--- config.mk ---
export PLATFORM = asap7
export DESIGN_NAME = afc_cal_sequencer_flat
export DESIGN_NICKNAME = d
export VERILOG_FILES = /design/src/rtl/afc_cal_sequencer_if.sv /design/src/rtl/afc_cal_sequencer.sv /design/src/flat_wrapper.sv
export SDC_FILE = /design/constraint.sdc
export NUM_CORES = 1
export LEC_CHECK = 0
export ABC_AREA = 1
export CAP_MARGIN = 0
export CORE_ASPECT_RATIO = 2
export CORE_UTILIZATION = 28
export CORNER = WC
export DETAILED_ROUTE_END_ITERATION = 12
export DONT_BUFFER_PORTS = 1
export PLACE_DENSITY = 0.54
export SETUP_SLACK_MARGIN = 40.0
export SYNTH_ARGS = -nofsm -noshare
export SYNTH_HDL_FRONTEND = slang
export SYNTH_SLANG_ARGS = --single-unit
--- constraint.sdc ---
# times in ps, capacitances in fF
create_clock -name clk -period 680 [get_ports clk]
set_input_delay 102 -clock clk [delete_from_list [all_inputs] [get_ports clk]]
set_output_delay 102 -clock clk [all_outputs]
set_load 2 [all_outputs]
--- src/rtl/afc_cal_sequencer_if.sv ---
// afc_cal_sequencer_if: calibration control, cap-bank code and frequency-counter handshake
interface afc_cal_sequencer_if #(
  parameter int CODE_W = 4,
  parameter int CNT_W  = 16
);
  logic              start;
  logic [CNT_W-1:0]  target_cnt;
  logic              meas_start;
  logic              meas_done;
  logic [CNT_W-1:0]  meas_cnt;
  logic [CODE_W-1:0] cap_code;
  logic              busy;
  logic              done;
  logic              lock;
  logic              err;
  modport master (
    output start, target_cnt, meas_done, meas_cnt,
    input  meas_start, cap_code, busy, done, lock, err
  );
  modport slave (
    input  start, target_cnt, meas_done, meas_cnt,
    output meas_start, cap_code, busy, done, lock, err
  );
endinterface

--- src/rtl/afc_cal_sequencer.sv ---
// afc_cal_sequencer: SAR search of the VCO cap code against a target count, with early lock and a final verify
module afc_cal_sequencer #(
  parameter int CODE_W      = 4,
  parameter int CNT_W       = 16,
  parameter int SETTLE_CYC  = 16,
  parameter int TOL         = 2,
  parameter int TIMEOUT_CYC = 4096
) (
  input logic clk,
  input logic rst,
  afc_cal_sequencer_if.slave cal
);
  localparam int PW = (CODE_W > 1) ? $clog2(CODE_W) : 1;
  localparam int SW = $clog2(SETTLE_CYC + 1);
  localparam int TW = $clog2(TIMEOUT_CYC + 1);
  localparam logic [CODE_W-1:0] MID   = {1'b1, {(CODE_W-1){1'b0}}};
  localparam logic [CNT_W:0]    TOL_V = (CNT_W+1)'(TOL);
  typedef enum logic [2:0] {S_IDLE, S_SETTLE, S_TRIG, S_WAIT, S_DONE} state_t;
  state_t            state_q;
  logic [CODE_W-1:0] code_q, code_dec, code_d;
  logic [PW-1:0]     ptr_q;
  logic              verify_q;
  logic [CNT_W-1:0]  tgt_q;
  logic [SW-1:0]     st_q;
  logic [TW-1:0]     to_q;
  logic              meas_start_q, busy_q, done_q, lock_q, err_q;
  logic [CNT_W:0]    diff;
  logic              slow, in_tol;
  always_comb begin
    diff     = (cal.meas_cnt >= tgt_q) ? {1'b0, cal.meas_cnt - tgt_q} : {1'b0, tgt_q - cal.meas_cnt};
    in_tol   = diff <= TOL_V;
    slow     = cal.meas_cnt < tgt_q;
    code_dec = slow ? code_q : code_q & ~(CODE_W'(1) << ptr_q);
    code_d   = code_dec | ((ptr_q != '0) ? (CODE_W'(1) << (ptr_q - 1'b1)) : '0);
  end
  always_ff @(posedge clk) begin
    if (rst) begin
      state_q      <= S_IDLE;
      code_q       <= MID;
      ptr_q        <= '0;
      verify_q     <= 1'b0;
      tgt_q        <= '0;
      st_q         <= '0;
      to_q         <= '0;
      meas_start_q <= 1'b0;
      busy_q       <= 1'b0;
      done_q       <= 1'b0;
      lock_q       <= 1'b0;
      err_q        <= 1'b0;
    end else begin
      meas_start_q <= 1'b0;
      case (state_q)
        S_IDLE, S_DONE: if (cal.start) begin
          tgt_q    <= cal.target_cnt;
          code_q   <= MID;
          ptr_q    <= PW'(CODE_W - 1);
          verify_q <= 1'b0;
          st_q     <= '0;
          done_q   <= 1'b0;
          lock_q   <= 1'b0;
          err_q    <= 1'b0;
          busy_q   <= 1'b1;
          state_q  <= S_SETTLE;
        end
        S_SETTLE: if (st_q == SW'(SETTLE_CYC - 1)) begin
          st_q         <= '0;
          meas_start_q <= 1'b1;
          state_q      <= S_TRIG;
        end else begin
          st_q <= st_q + 1'b1;
        end
        S_TRIG: begin
          to_q    <= '0;
          state_q <= S_WAIT;
        end
        S_WAIT: if (cal.meas_done) begin
          // a failed verify ends the run without touching the code
          if (in_tol || verify_q) begin
            lock_q  <= in_tol;
            done_q  <= 1'b1;
            busy_q  <= 1'b0;
            state_q <= S_DONE;
          end else begin
            code_q   <= code_d;
            ptr_q    <= (ptr_q == '0) ? ptr_q : ptr_q - 1'b1;
            verify_q <= ptr_q == '0;
            state_q  <= S_SETTLE;
          end
        end else if (to_q == TW'(TIMEOUT_CYC - 1)) begin
          err_q   <= 1'b1;
          lock_q  <= 1'b0;
          done_q  <= 1'b1;
          busy_q  <= 1'b0;
          state_q <= S_DONE;
        end else begin
          to_q <= to_q + 1'b1;
        end
        default: state_q <= S_IDLE;
      endcase
    end
  end
  assign cal.meas_start = meas_start_q;
  assign cal.cap_code   = code_q;
  assign cal.busy       = busy_q;
  assign cal.done       = done_q;
  assign cal.lock       = lock_q;
  assign cal.err        = err_q;
endmodule

--- src/flat_wrapper.sv ---
// flat-port wrapper written by rule: the top's interface ports become plain ports
module afc_cal_sequencer_flat 
#(
  parameter int CODE_W      = 4,
  parameter int CNT_W       = 16,
  parameter int SETTLE_CYC  = 16,
  parameter int TOL         = 2,
  parameter int TIMEOUT_CYC = 4096
)
  (clk, rst, cal_start, cal_target_cnt, cal_meas_done, cal_meas_cnt, cal_meas_start, cal_cap_code, cal_busy, cal_done, cal_lock, cal_err);
  afc_cal_sequencer_if #(.CODE_W(CODE_W), .CNT_W(CNT_W)) cal_i ();
  input logic clk;
  input logic rst;
  input wire logic [$bits(cal_i.start)-1:0] cal_start;
  input wire logic [$bits(cal_i.target_cnt)-1:0] cal_target_cnt;
  input wire logic [$bits(cal_i.meas_done)-1:0] cal_meas_done;
  input wire logic [$bits(cal_i.meas_cnt)-1:0] cal_meas_cnt;
  output wire logic [$bits(cal_i.meas_start)-1:0] cal_meas_start;
  output wire logic [$bits(cal_i.cap_code)-1:0] cal_cap_code;
  output wire logic [$bits(cal_i.busy)-1:0] cal_busy;
  output wire logic [$bits(cal_i.done)-1:0] cal_done;
  output wire logic [$bits(cal_i.lock)-1:0] cal_lock;
  output wire logic [$bits(cal_i.err)-1:0] cal_err;
  assign cal_i.start = cal_start;
  assign cal_i.target_cnt = cal_target_cnt;
  assign cal_i.meas_done = cal_meas_done;
  assign cal_i.meas_cnt = cal_meas_cnt;
  assign cal_meas_start = cal_i.meas_start;
  assign cal_cap_code = cal_i.cap_code;
  assign cal_busy = cal_i.busy;
  assign cal_done = cal_i.done;
  assign cal_lock = cal_i.lock;
  assign cal_err = cal_i.err;
  afc_cal_sequencer #(.CODE_W(CODE_W), .CNT_W(CNT_W), .SETTLE_CYC(SETTLE_CYC), .TOL(TOL), .TIMEOUT_CYC(TIMEOUT_CYC)) u_core (.clk(clk), .rst(rst), .cal(cal_i));
endmodule
==> impl_metrics.toml, run 1 <==
[logic_synthesis]
syn-num-nets = 711
yosysWarnings = 1
syn-cell-area_sq_um = 75.7
synth.largest_area_cell = "DFFHQNx1"
ys_types = 28
synth_top_area_share_pct = 18.9
synth-seq-area-share_pct = 18.9
yosys-top-cells-area = "DFFHQNx1 19%, OAI21x1 13%, AOI21x1 13%"
synth_cells = 673
avgSynthCellArea_sq_um = 0.112
ys_ff_latch = 49

[cts]
hold_buffers = 0
clock_sinks = 49
clock_path_buffers = 2
path_clk_slew_ps = 30
cts_htree_levels = 2
cts_tree = "done"
clkLatencyLatePin_ps = 73
numCtsBuffers = 5
cts-root-buf = "BUFx8"

[hold_path]
min_path_cells = 1
hold_path_end = "u_core.to_q[1]"
hold_start = "rst"
hp-class = "primary input to register"

[routing]
avgViaCountPerCell = 5.86
dr.pass1.iters = 3
routed_wirelength_microns = 1830
vias = 5636
drc_errors = 0
drt_iter0_markers = 33
ant_nets = 0
avgRoutedWirePerCell_microns = 1.90

[critical_path]
worst-r2r-cell-count = 17
setup.worst_path.start_class = "register"
cp_data_arrival_time_ps = 721
cp_max_fo = 6
rrSetupSlack_ps = 11
reg2reg_to = "u_core.cal.cap_code[2]"
cp.required_ps = 732
r2r-start = "u_core.tgt_q[15]"
worstSetupPathType = "register to register"
critPathCaptureType = "register"

[layout]
drive_gt1_share_pct = 33.0
syn2layout_area_growth_pct = 20.2
fill_cells = 1355
antenna_cells = 0
finalNonFillerCells = 962
layout.nets = 829

[floorplanning]
fp-row-count = 85
io_pins = 45
fp.dieW_microns = 13.6
coreArea_sq_um = 265
initial_core_util_pct = 28.5
die_h_microns = 25.2
die-area_sq_um = 344

[placement]
dp_hpwl_microns = 1610
dp.cells = 916
dp_slack_ps = -7.13
globalplace.congestion = 0.594
port_buffers = 0

[timing]
tightest_slew_ps = 203
grt_setup_unrepaired = "true"
hold_viol_final = 0
post-route-period-util_pct = 98.3
drv_slew = 0
fin_skew_ps = 4.97
fin_ws_ps = 11.3
slew_headroom_pct = 36.4
setup_viol_count_final = 0
timing.final.crit_period_ps = 669
clock.fmax_mhz = 1500

[run_status]
outcome = "complete, no violations"

[job]
drv_cap = 0

[global_routing]
grt_pass1_wl_microns = 2830
grt_pass1_vias = 5599
grt_max_degree = 36
track_usage_pct = 6.75
gr-total-overflow = 0

[pwr]
total_power_mw = 0.297
ir_drop_uv = 1060
p_leak_nw = 997
power_density_nw_per_um2 = 3270
[power breakdown]
group | switching, mW | leakage, nW | internal (mW) | total [mW]
sequential | 0.00480 | 131 | 0.0726 | 0.0776
clock | 0.0251 | 20.7 | 0.0215 | 0.0466
combinational | 0.0968 | 845 | 0.0751 | 0.173
total | 0.127 | 997 | 0.169 | 0.297
[cell usage in the layout (no fill, tap or decap)]
cell type,Yosys,final
AND2x2,15,15
AND3x1,15,15
AND4x1,3,3
AO21x1,23,23
AOI211x1,4,4
AOI21x1,82,82
AOI221x1,1,1
BUFx2,12,111
BUFx3,6,13
BUFx6f,3,9
BUFx8,0,5
DFFHQNx1,49,48
DFFHQNx2,0,1
FAx1,2,2
INVx1,94,88
INVx2,2,8
INVx3,0,2
INVx6,0,1
NAND2x1,87,82
NAND2x2,8,14
NAND3x1,13,13
NOR2x1,82,79
NOR2x2,4,7
NOR3x1,3,3
OA21x2,32,32
OAI21x1,83,83
OR2x2,2,2
OR3x1,4,4
OR4x1,1,1
XNOR2x2,11,11
XOR2x2,30,30
[cells in the mapped netlist, drive strengths merged]
library cell  count
AND2             15
AND3             15
AND4              3
AO21             23
AOI21            82
AOI211            4
AOI221            1
BUF              23
DFFHQN           49
FA                2
INV              96
NAND2            95
NAND3            13
NOR2             86
NOR3              3
OA21             32
OAI21            83
OR2               2
OR3               4
OR4               1
XNOR2            11
XOR2             30
[layout make-up]
type                            count  area, sq um  share of cell area, %
Clock buffer                        5        0.875                  0.962
Clock inverter                      3        0.262                  0.289
Inverter                           96         4.32                   4.75
Multi-Input combinational cell    506         55.7                   61.2
Sequential cell                    49         14.3                   15.7
Tap cell                          170         4.96                   5.45
Timing Repair Buffer              133         10.5                   11.6
[layer usage]
metal  vias to the layer above  track usage [%]  wire (microns)
M2                        3044             10.2             511
M4                          42             1.88             103
M6                           0                0               0
M7                           -                0               0
M5                           0             1.92              58
M1                        2406                -               -
M3                         144             17.8            1160
[kinds of logic (layout without fill, tap and decap cells)]
family / after synthesis / in the layout / share of synthesized area, %
buffers and inverters: 119 / 237 / 8.33
xor gates and xnor gates: 41 / 41 / 8.69
and+or+nand+nor: 237 / 238 / 29.9
adders and majority gates: 2 / 2 / 0.540
DFF: 49 / 49 / 18.9
AOI/OAI and AO/OA: 225 / 225 / 33.6
[flip-flops by register name, indices dropped and copies added, names as in the netlist, 2 cells and up]
signal               cells
u_core.ptr_q             2
u_core.to_q             13
u_core.st_q              5
u_core.state_q           3
u_core.tgt_q            16
u_core.cal.cap_code      4
[what timing repair did]
| item | in CTS | in global routing |
|---|---|---|
| gates cloned | 0 | 2 |
| resized for setup | 3 | 13 |
| pin swaps | 19 | 16 |
| setup buffers | 28 | 8 |
| endpoints found under the setup margin | 12 | 23 |
[how the worst max path moves through the flow]
stage | from | to | slack (ps) | cells after the start
2_1_floorplan | u_core.tgt_q[0] | u_core.ptr_q[0] | -38 | 17
3_3_place_gp | u_core.tgt_q[10] | u_core.cal.cap_code[0] | -6 | 16
3_5_place_dp | u_core.tgt_q[14] | u_core.cal.cap_code[1] | -7 | 15
4_1_cts | u_core.tgt_q[13] | u_core.cal.cap_code[0] | 5 | 15
5_1_grt | u_core.tgt_q[15] | u_core.state_q[2] | -11 | 17
6_report | u_core.tgt_q[15] | u_core.cal.cap_code[2] | 11 | 17
[worst max-delay path: stages, from the launching register on]
cell and delay, ps:
DFFHQNx1 104, BUFx3 43, XNOR2x2 47, NOR2x1 24, AOI21x1 28, OAI21x1 34, AOI21x1 42, BUFx6f 46
BUFx6f 30, NAND2x1 14, NAND2x1 30, NOR2x1 26, NAND3x1 25, NOR2x1 27, AOI21x1 45, BUFx6f 42
NAND3x1 16, AOI21x1 18
[stage by stage]
step / setup TNS (ps) / hold WS, ps / instance area, sq um / util (%)
2_1_floorplan: -335 / 75.9 / 75.9 / -
3_3_place_gp: -32.8 / 78.9 / 86.2 / 32.5
3_5_place_dp: -32.2 / 79.1 / 86.2 / 32.5
4_1_cts: 0 / 15.6 / 89.7 / 33.8
5_1_grt: -60.1 / 14.3 / 90.9 / 34.3
6_report: 0 / 16.6 / 90.9 / 34.3
Power figures use the tool's default switching activity.
==> run 2: changes to the inputs <==
--- a/config.mk
+++ b/config.mk
@@ -10,9 +10,10 @@
 export CORE_ASPECT_RATIO = 2
 export CORE_UTILIZATION = 28
 export CORNER = WC
+export CTS_CLUSTER_DIAMETER = 40
 export DETAILED_ROUTE_END_ITERATION = 12
 export DONT_BUFFER_PORTS = 1
-export PLACE_DENSITY = 0.54
+export PLACE_DENSITY = 0.53
 export SETUP_SLACK_MARGIN = 40.0
 export SYNTH_ARGS = -nofsm -noshare
 export SYNTH_HDL_FRONTEND = slang
==> constraint.sdc (replaced) <==
# times in ps, capacitances in fF
create_clock -name clk -period 790 [get_ports clk]
set_input_delay 118.5 -clock clk [delete_from_list [all_inputs] [get_ports clk]]
set_output_delay 118.5 -clock clk [all_outputs]
set_load 2 [all_outputs]
==> run 2 against run 1 <==
  * Clock skew down 0.43 ps
  * Design area down 11%
  * First-iteration DRC count up 120%
  * Core utilization down 3.6 points
  * Clock power down 4%
  * Fmax down 7.6%
  * Register-to-register slack better by 55 ps
  * Sequential cell count unchanged
  * Hold slack better by 17 ps
  * Power down 20%
  * Clock-buffer cell count up 3
  * Largest cell class unchanged
  * Highest routed layer unchanged
==> impl_metrics.toml, run 2 (synthesis gave the netlist of run 1 again) <==
[critical_path]
cp_cell_sequence = "NAND2x1, AOI21x1, INVx1, OAI21x1, AOI21x1, OAI21x1, BUFx5, OAI21x1, XNOR2x2, NOR2x1, NAND2x1, NOR2x1, NAND3x1, AOI21x1, OAI21x1, AOI21x1"
cp.required_ps = 843
setup.worst_path.start_class = "register"
slowest_stage = "DFFHQNx1"
worstSetupPathType = "register to register"
cp_top_family = "compound AO/OA/AOI/OAI gates"
max_stage_delay_ps = 111
cp_num_buf_inv = 2
cp_max_fo = 16
critPathCaptureType = "register"
cp_data_arrival_time_ps = 777

[routing]
routed_wirelength_microns = 1750
avgRoutedWirePerCell_microns = 2.07
avgViaCountPerCell = 6.19
vias = 5223
drt_iter0_markers = 71
drc_errors = 0
dr.pass1.iters = 4
ant_nets = 0

[timing]
fin_skew_ps = 4.54
tightest_slew_ps = 222
hold_viol_final = 0
slew_headroom_pct = 30.7
setup_tns_ps = 0
clock.fmax_mhz = 1380
setup_viol_count_final = 0
timing.final.crit_period_ps = 724
drv_slew = 0
post-route-period-util_pct = 91.7
grt_setup_unrepaired = "true"

[layout]
multi_input_area_sq_um = 55.1
fin_area_sq_um = 81.3
antenna_cells = 0
drive_gt1_share_pct = 19.3
top_register = "u_core.tgt_q"
reg.largest.list = "u_core.tgt_q x16, u_core.to_q x13, u_core.st_q x5"
final-seq-area_sq_um = 14.3
fill_cells = 1285
layout_commonest_cell = "INVx1"
layout.nets = 711
final_cell_mix = "93 x INVx1, 87 x NAND2x1, 83 x OAI21x1"
largest_register_ffs = 16
syn2layout_area_growth_pct = 7.42

[global_routing]
grt_max_degree = 36
grt_pass1_vias = 5127
gr-total-overflow = 0
grt_pass1_wl_microns = 2680
track_usage_pct = 6.39

[floorplanning]
io_pins = 45
coreArea_sq_um = 265
fp.dieW_microns = 13.6
die_h_microns = 25.2
fp-row-count = 85
die-area_sq_um = 344
initial_core_util_pct = 28.5

[cts]
path_clk_slew_ps = 28
hold_buffers = 0
cts-root-buf = "BUFx8"
clock_sinks = 49
clock_path_buffers = 2
numCtsBuffers = 5
cts_tree = "done"
clkLatencyLatePin_ps = 71
cts_htree_levels = 2

[placement]
globalplace.congestion = 0.584
port_buffers = 0
place_area_sq_um = 79.5
dp_hpwl_microns = 1550

[pwr]
ir_drop_uv = 934
power_density_nw_per_um2 = 2940
p_leak_nw = 827

[run_status]
outcome = "complete, no violations"

[job]
drv_cap = 0

[hold_path]
hp-class = "primary input to register"
-- run 2: changes by cell type in the layout (fill, tap and decap cells not counted), moves of 5 or more --
cell	before	now
BUFx2	111	14
INVx2	8	3
INVx1	88	93
NAND2x1	82	87
BUFx6f	9	1
NAND2x2	14	8
BUFx3	13	1
-- run 2: routing by layer --
metal	wire [microns]	up-vias	global-route usage, %
M4	88	46	1.56
M6	0	0	0
M2	485	2871	9.49
M5	66	0	2.12
M1	-	2169	-
M3	1110	137	16.9
M7	0	-	0
-- run 2: report_power, final --
group	leakage (nW)	internal [mW]	switching (mW)
Sequential	130	0.0626	0.00495
Combinational	670	0.0483	0.0774
Clock	25.9	0.0261	0.0188
Total	827	0.137	0.101
-- run 2: final cells by class --
type / count / share of cell area [%]
multi-input combinational: 505 / 67.8
inverter: 96 / 5.22
clock buffer: 8 / 1.67
sequential: 49 / 17.6
timing repair buffer: 16 / 1.60
tap: 170 / 6.10
-- run 2: what timing repair did --
item                                    4_1_cts  5_1_grt
setup buffers                                 0        4
endpoints found under the setup margin        0       10
resized for setup                             0        2
-- run 2: path summary, 6_finish.rpt --
check,from,end,slack (ps),depth (start not counted)
max,u_core.tgt_q[8],u_core.cal.cap_code[0],66,16
min,rst,u_core.to_q[1],33,1
max reg2reg,u_core.tgt_q[8],u_core.cal.cap_code[0],66,16
min reg2reg,u_core.to_q[11],u_core.to_q[11],78,1
-- run 2: per-stage QoR --
step           hold slack (ps)  worst slack (ps)  power, mW  util (%)  cells
2_1_floorplan             75.9              41.2      0.184         -    673
3_3_place_gp              77.5              46.8      0.196      30.0    832
3_5_place_dp              78.6              44.4      0.196      30.0    832
4_1_cts                   33.8              47.2      0.240      30.5    840
5_1_grt                   29.4              37.2      0.248      30.6    844
6_report                  33.2              65.9      0.239      30.6    844
==> run 3: changes to the inputs <==
--- a/config.mk
+++ b/config.mk
@@ -6,6 +6,7 @@
 export NUM_CORES = 1
 export LEC_CHECK = 0
 export ABC_AREA = 1
+export ABC_CLOCK_PERIOD_IN_PS = 790
 export CAP_MARGIN = 0
 export CORE_ASPECT_RATIO = 2
 export CORE_UTILIZATION = 28
==> constraint.sdc (replaced) <==
# times in ps, capacitances in fF
create_clock -name clk -period 790 [get_ports clk]
set_input_delay 79 -clock clk [delete_from_list [all_inputs] [get_ports clk]]
set_output_delay 79 -clock clk [all_outputs]
set_load 2 [all_outputs]
==> run 3 against run 2 <==
  * Wire length rose by 0.97%
  * Power fell by 2.8%
  * Clock skew barely moved
  * First-iteration DRC count fell by 25%
  * Critical path type unchanged
  * Largest cell class unchanged
==> impl_metrics.toml, run 3 (synthesis gave the netlist of run 1 again) <==
[hold_path]
hold_start = "rst"
hp-class = "primary input to register"
min_path_cells = 1
hold_path_end = "u_core.st_q[1]"

[timing]
tightest_slew_ps = 230
setup_viol_count_final = 0
clock.fmax_mhz = 1380
hold_viol_final = 0
holdWs_ps = 8.73
slew_headroom_pct = 28.1
timing.final.crit_period_ps = 726
post-route-period-util_pct = 91.9
fin_skew_ps = 4.58
setup_tns_ps = 0
grt_setup_unrepaired = "false"
drv_slew = 0

[run_status]
outcome = "complete, no violations"

[pwr]
power_density_nw_per_um2 = 2860
total_power_mw = 0.232
p_leak_nw = 822
ir_drop_uv = 791

[routing]
wl_m4_microns = 78
routed_wirelength_microns = 1770
drt_iter0_markers = 53
ant_nets = 0
dr.pass1.iters = 4
wl_m2_microns = 498
drc_errors = 0
vias = 5124
avgRoutedWirePerCell_microns = 2.09
maxUsedRoutingLayer = "M5"
route.m3.wl_microns = 1120
avgViaCountPerCell = 6.07

[cts]
numCtsBuffers = 5
clock_path_buffers = 2
cts_tree = "done"
clkLatencyLatePin_ps = 71
cts-root-buf = "BUFx8"
cts_htree_levels = 2
clock_sinks = 49
path_clk_slew_ps = 25

[placement]
place_area_sq_um = 79.2
dp_hpwl_microns = 1540
port_buffers = 0
globalplace.congestion = 0.569

[layout]
layout_commonest_cell = "INVx1"
final_cell_mix = "93 x INVx1, 87 x NAND2x1, 83 x OAI21x1"
reg.largest.list = "u_core.tgt_q x16, u_core.to_q x13, u_core.st_q x5"
antenna_cells = 0
fill_cells = 1341
top_register = "u_core.tgt_q"
syn2layout_area_growth_pct = 7.19
drive_gt1_share_pct = 19.3
multi_input_area_sq_um = 55.1
largest_register_ffs = 16
final-seq-area_sq_um = 14.3
layout.nets = 712
fin_area_sq_um = 81.1

[critical_path]
cp_data_arrival_time_ps = 775
r2r-start = "u_core.tgt_q[0]"
cp_common_cell = "AOI21x1"
setup.worst_path.start_class = "register"
reg2reg_to = "u_core.cal.cap_code[2]"
worstSetupPathType = "register to register"
cp.required_ps = 839
cp_cell_sequence = "NAND2x1, INVx1, FAx1, INVx1, OAI21x1, AOI21x1, XOR2x2, NAND2x1, OA21x2, NOR2x1, NAND3x1, NOR2x1, AOI21x1, BUFx2, NAND3x1, AOI21x1"
critPathCaptureType = "register"
cp_max_fo = 5
slowest_stage = "DFFHQNx1"
worst-r2r-cell-count = 16
rrSetupSlack_ps = 64
max_stage_delay_ps = 104

[global_routing]
grt_pass1_vias = 5083
gr-total-overflow = 0
grt_max_degree = 34
track_usage_pct = 6.44
grt_pass1_wl_microns = 2680

[job]
drv_cap = 0

[floorplanning]
fp.dieW_microns = 13.6
coreArea_sq_um = 265
io_pins = 45
fp-row-count = 85
die_h_microns = 25.2
die-area_sq_um = 344
initial_core_util_pct = 28.5
==> run 3: through the flow <==
step | std cells | util (%) | setup WS [ps]
final | 844 | 30.6 | 64.4
after global routing | 844 | 30.6 | 40.4
after CTS | 839 | 30.4 | 50.3
after detailed placement | 828 | 29.9 | 17.4
after global placement | 828 | 29.9 | 23.2
after floorplan | 673 | - | 41.2
==> run 3: repair_timing <==
| item | 4_1_cts | 5_1_grt |
|---|---|---|
| endpoints found under the setup margin | 11 | 11 |
| pin swaps | 1 | 2 |
| hold buffers | 2 | 0 |
| setup buffers | 2 | 5 |
| resized for setup | 0 | 4 |
| hold endpoints to repair | 12 | 0 |
==> run 3: worst max-delay path by stage <==
stage                         start                endpoint  slack, ps  depth (start not counted)
floorplan           u_core.tgt_q[1]         u_core.ptr_q[1]         41                         16
finish              u_core.tgt_q[0]  u_core.cal.cap_code[2]         64                         16
CTS                 u_core.tgt_q[0]         u_core.ptr_q[1]         50                         18
global placement    u_core.tgt_q[0]         u_core.ptr_q[1]         23                         17
global route        u_core.tgt_q[0]  u_core.cal.cap_code[2]         40                         18
detailed placement  u_core.tgt_q[0]         u_core.ptr_q[1]         17                         17
==> run 3: final cells by class <==
cell class | instances | area share [%]
Clock buffer | 7 | 1.31
Inverter | 96 | 5.23
Multi-Input combinational cell | 505 | 68.0
Sequential cell | 49 | 17.6
Tap cell | 170 | 6.11
Timing Repair Buffer | 17 | 1.74
==> run 3: where the power goes <==
group	internal, mW	switching, mW
Sequential	0.0626	0.00494
Combinational	0.0484	0.0771
Clock	0.0197	0.0186
==> run 3: worst max-delay path, delay by kind of cell, from the launching register on <==
kind	cells	cell delay (ps)
flip-flops	1	104
AO/OA/AOI/OAI	5	194
adder cells (fa/ha/maj)	1	64
buffers and inverters	3	127
AND/OR/NAND/NOR	6	160
XOR/XNOR	1	54
==> run 3: layer usage <==
layer  GRT usage, %  vias up
M1                -     2170
M7                0        -
M3             16.9      135
M5             2.25        0
M2             9.85     2772
M4             1.34       47
M6                0        0
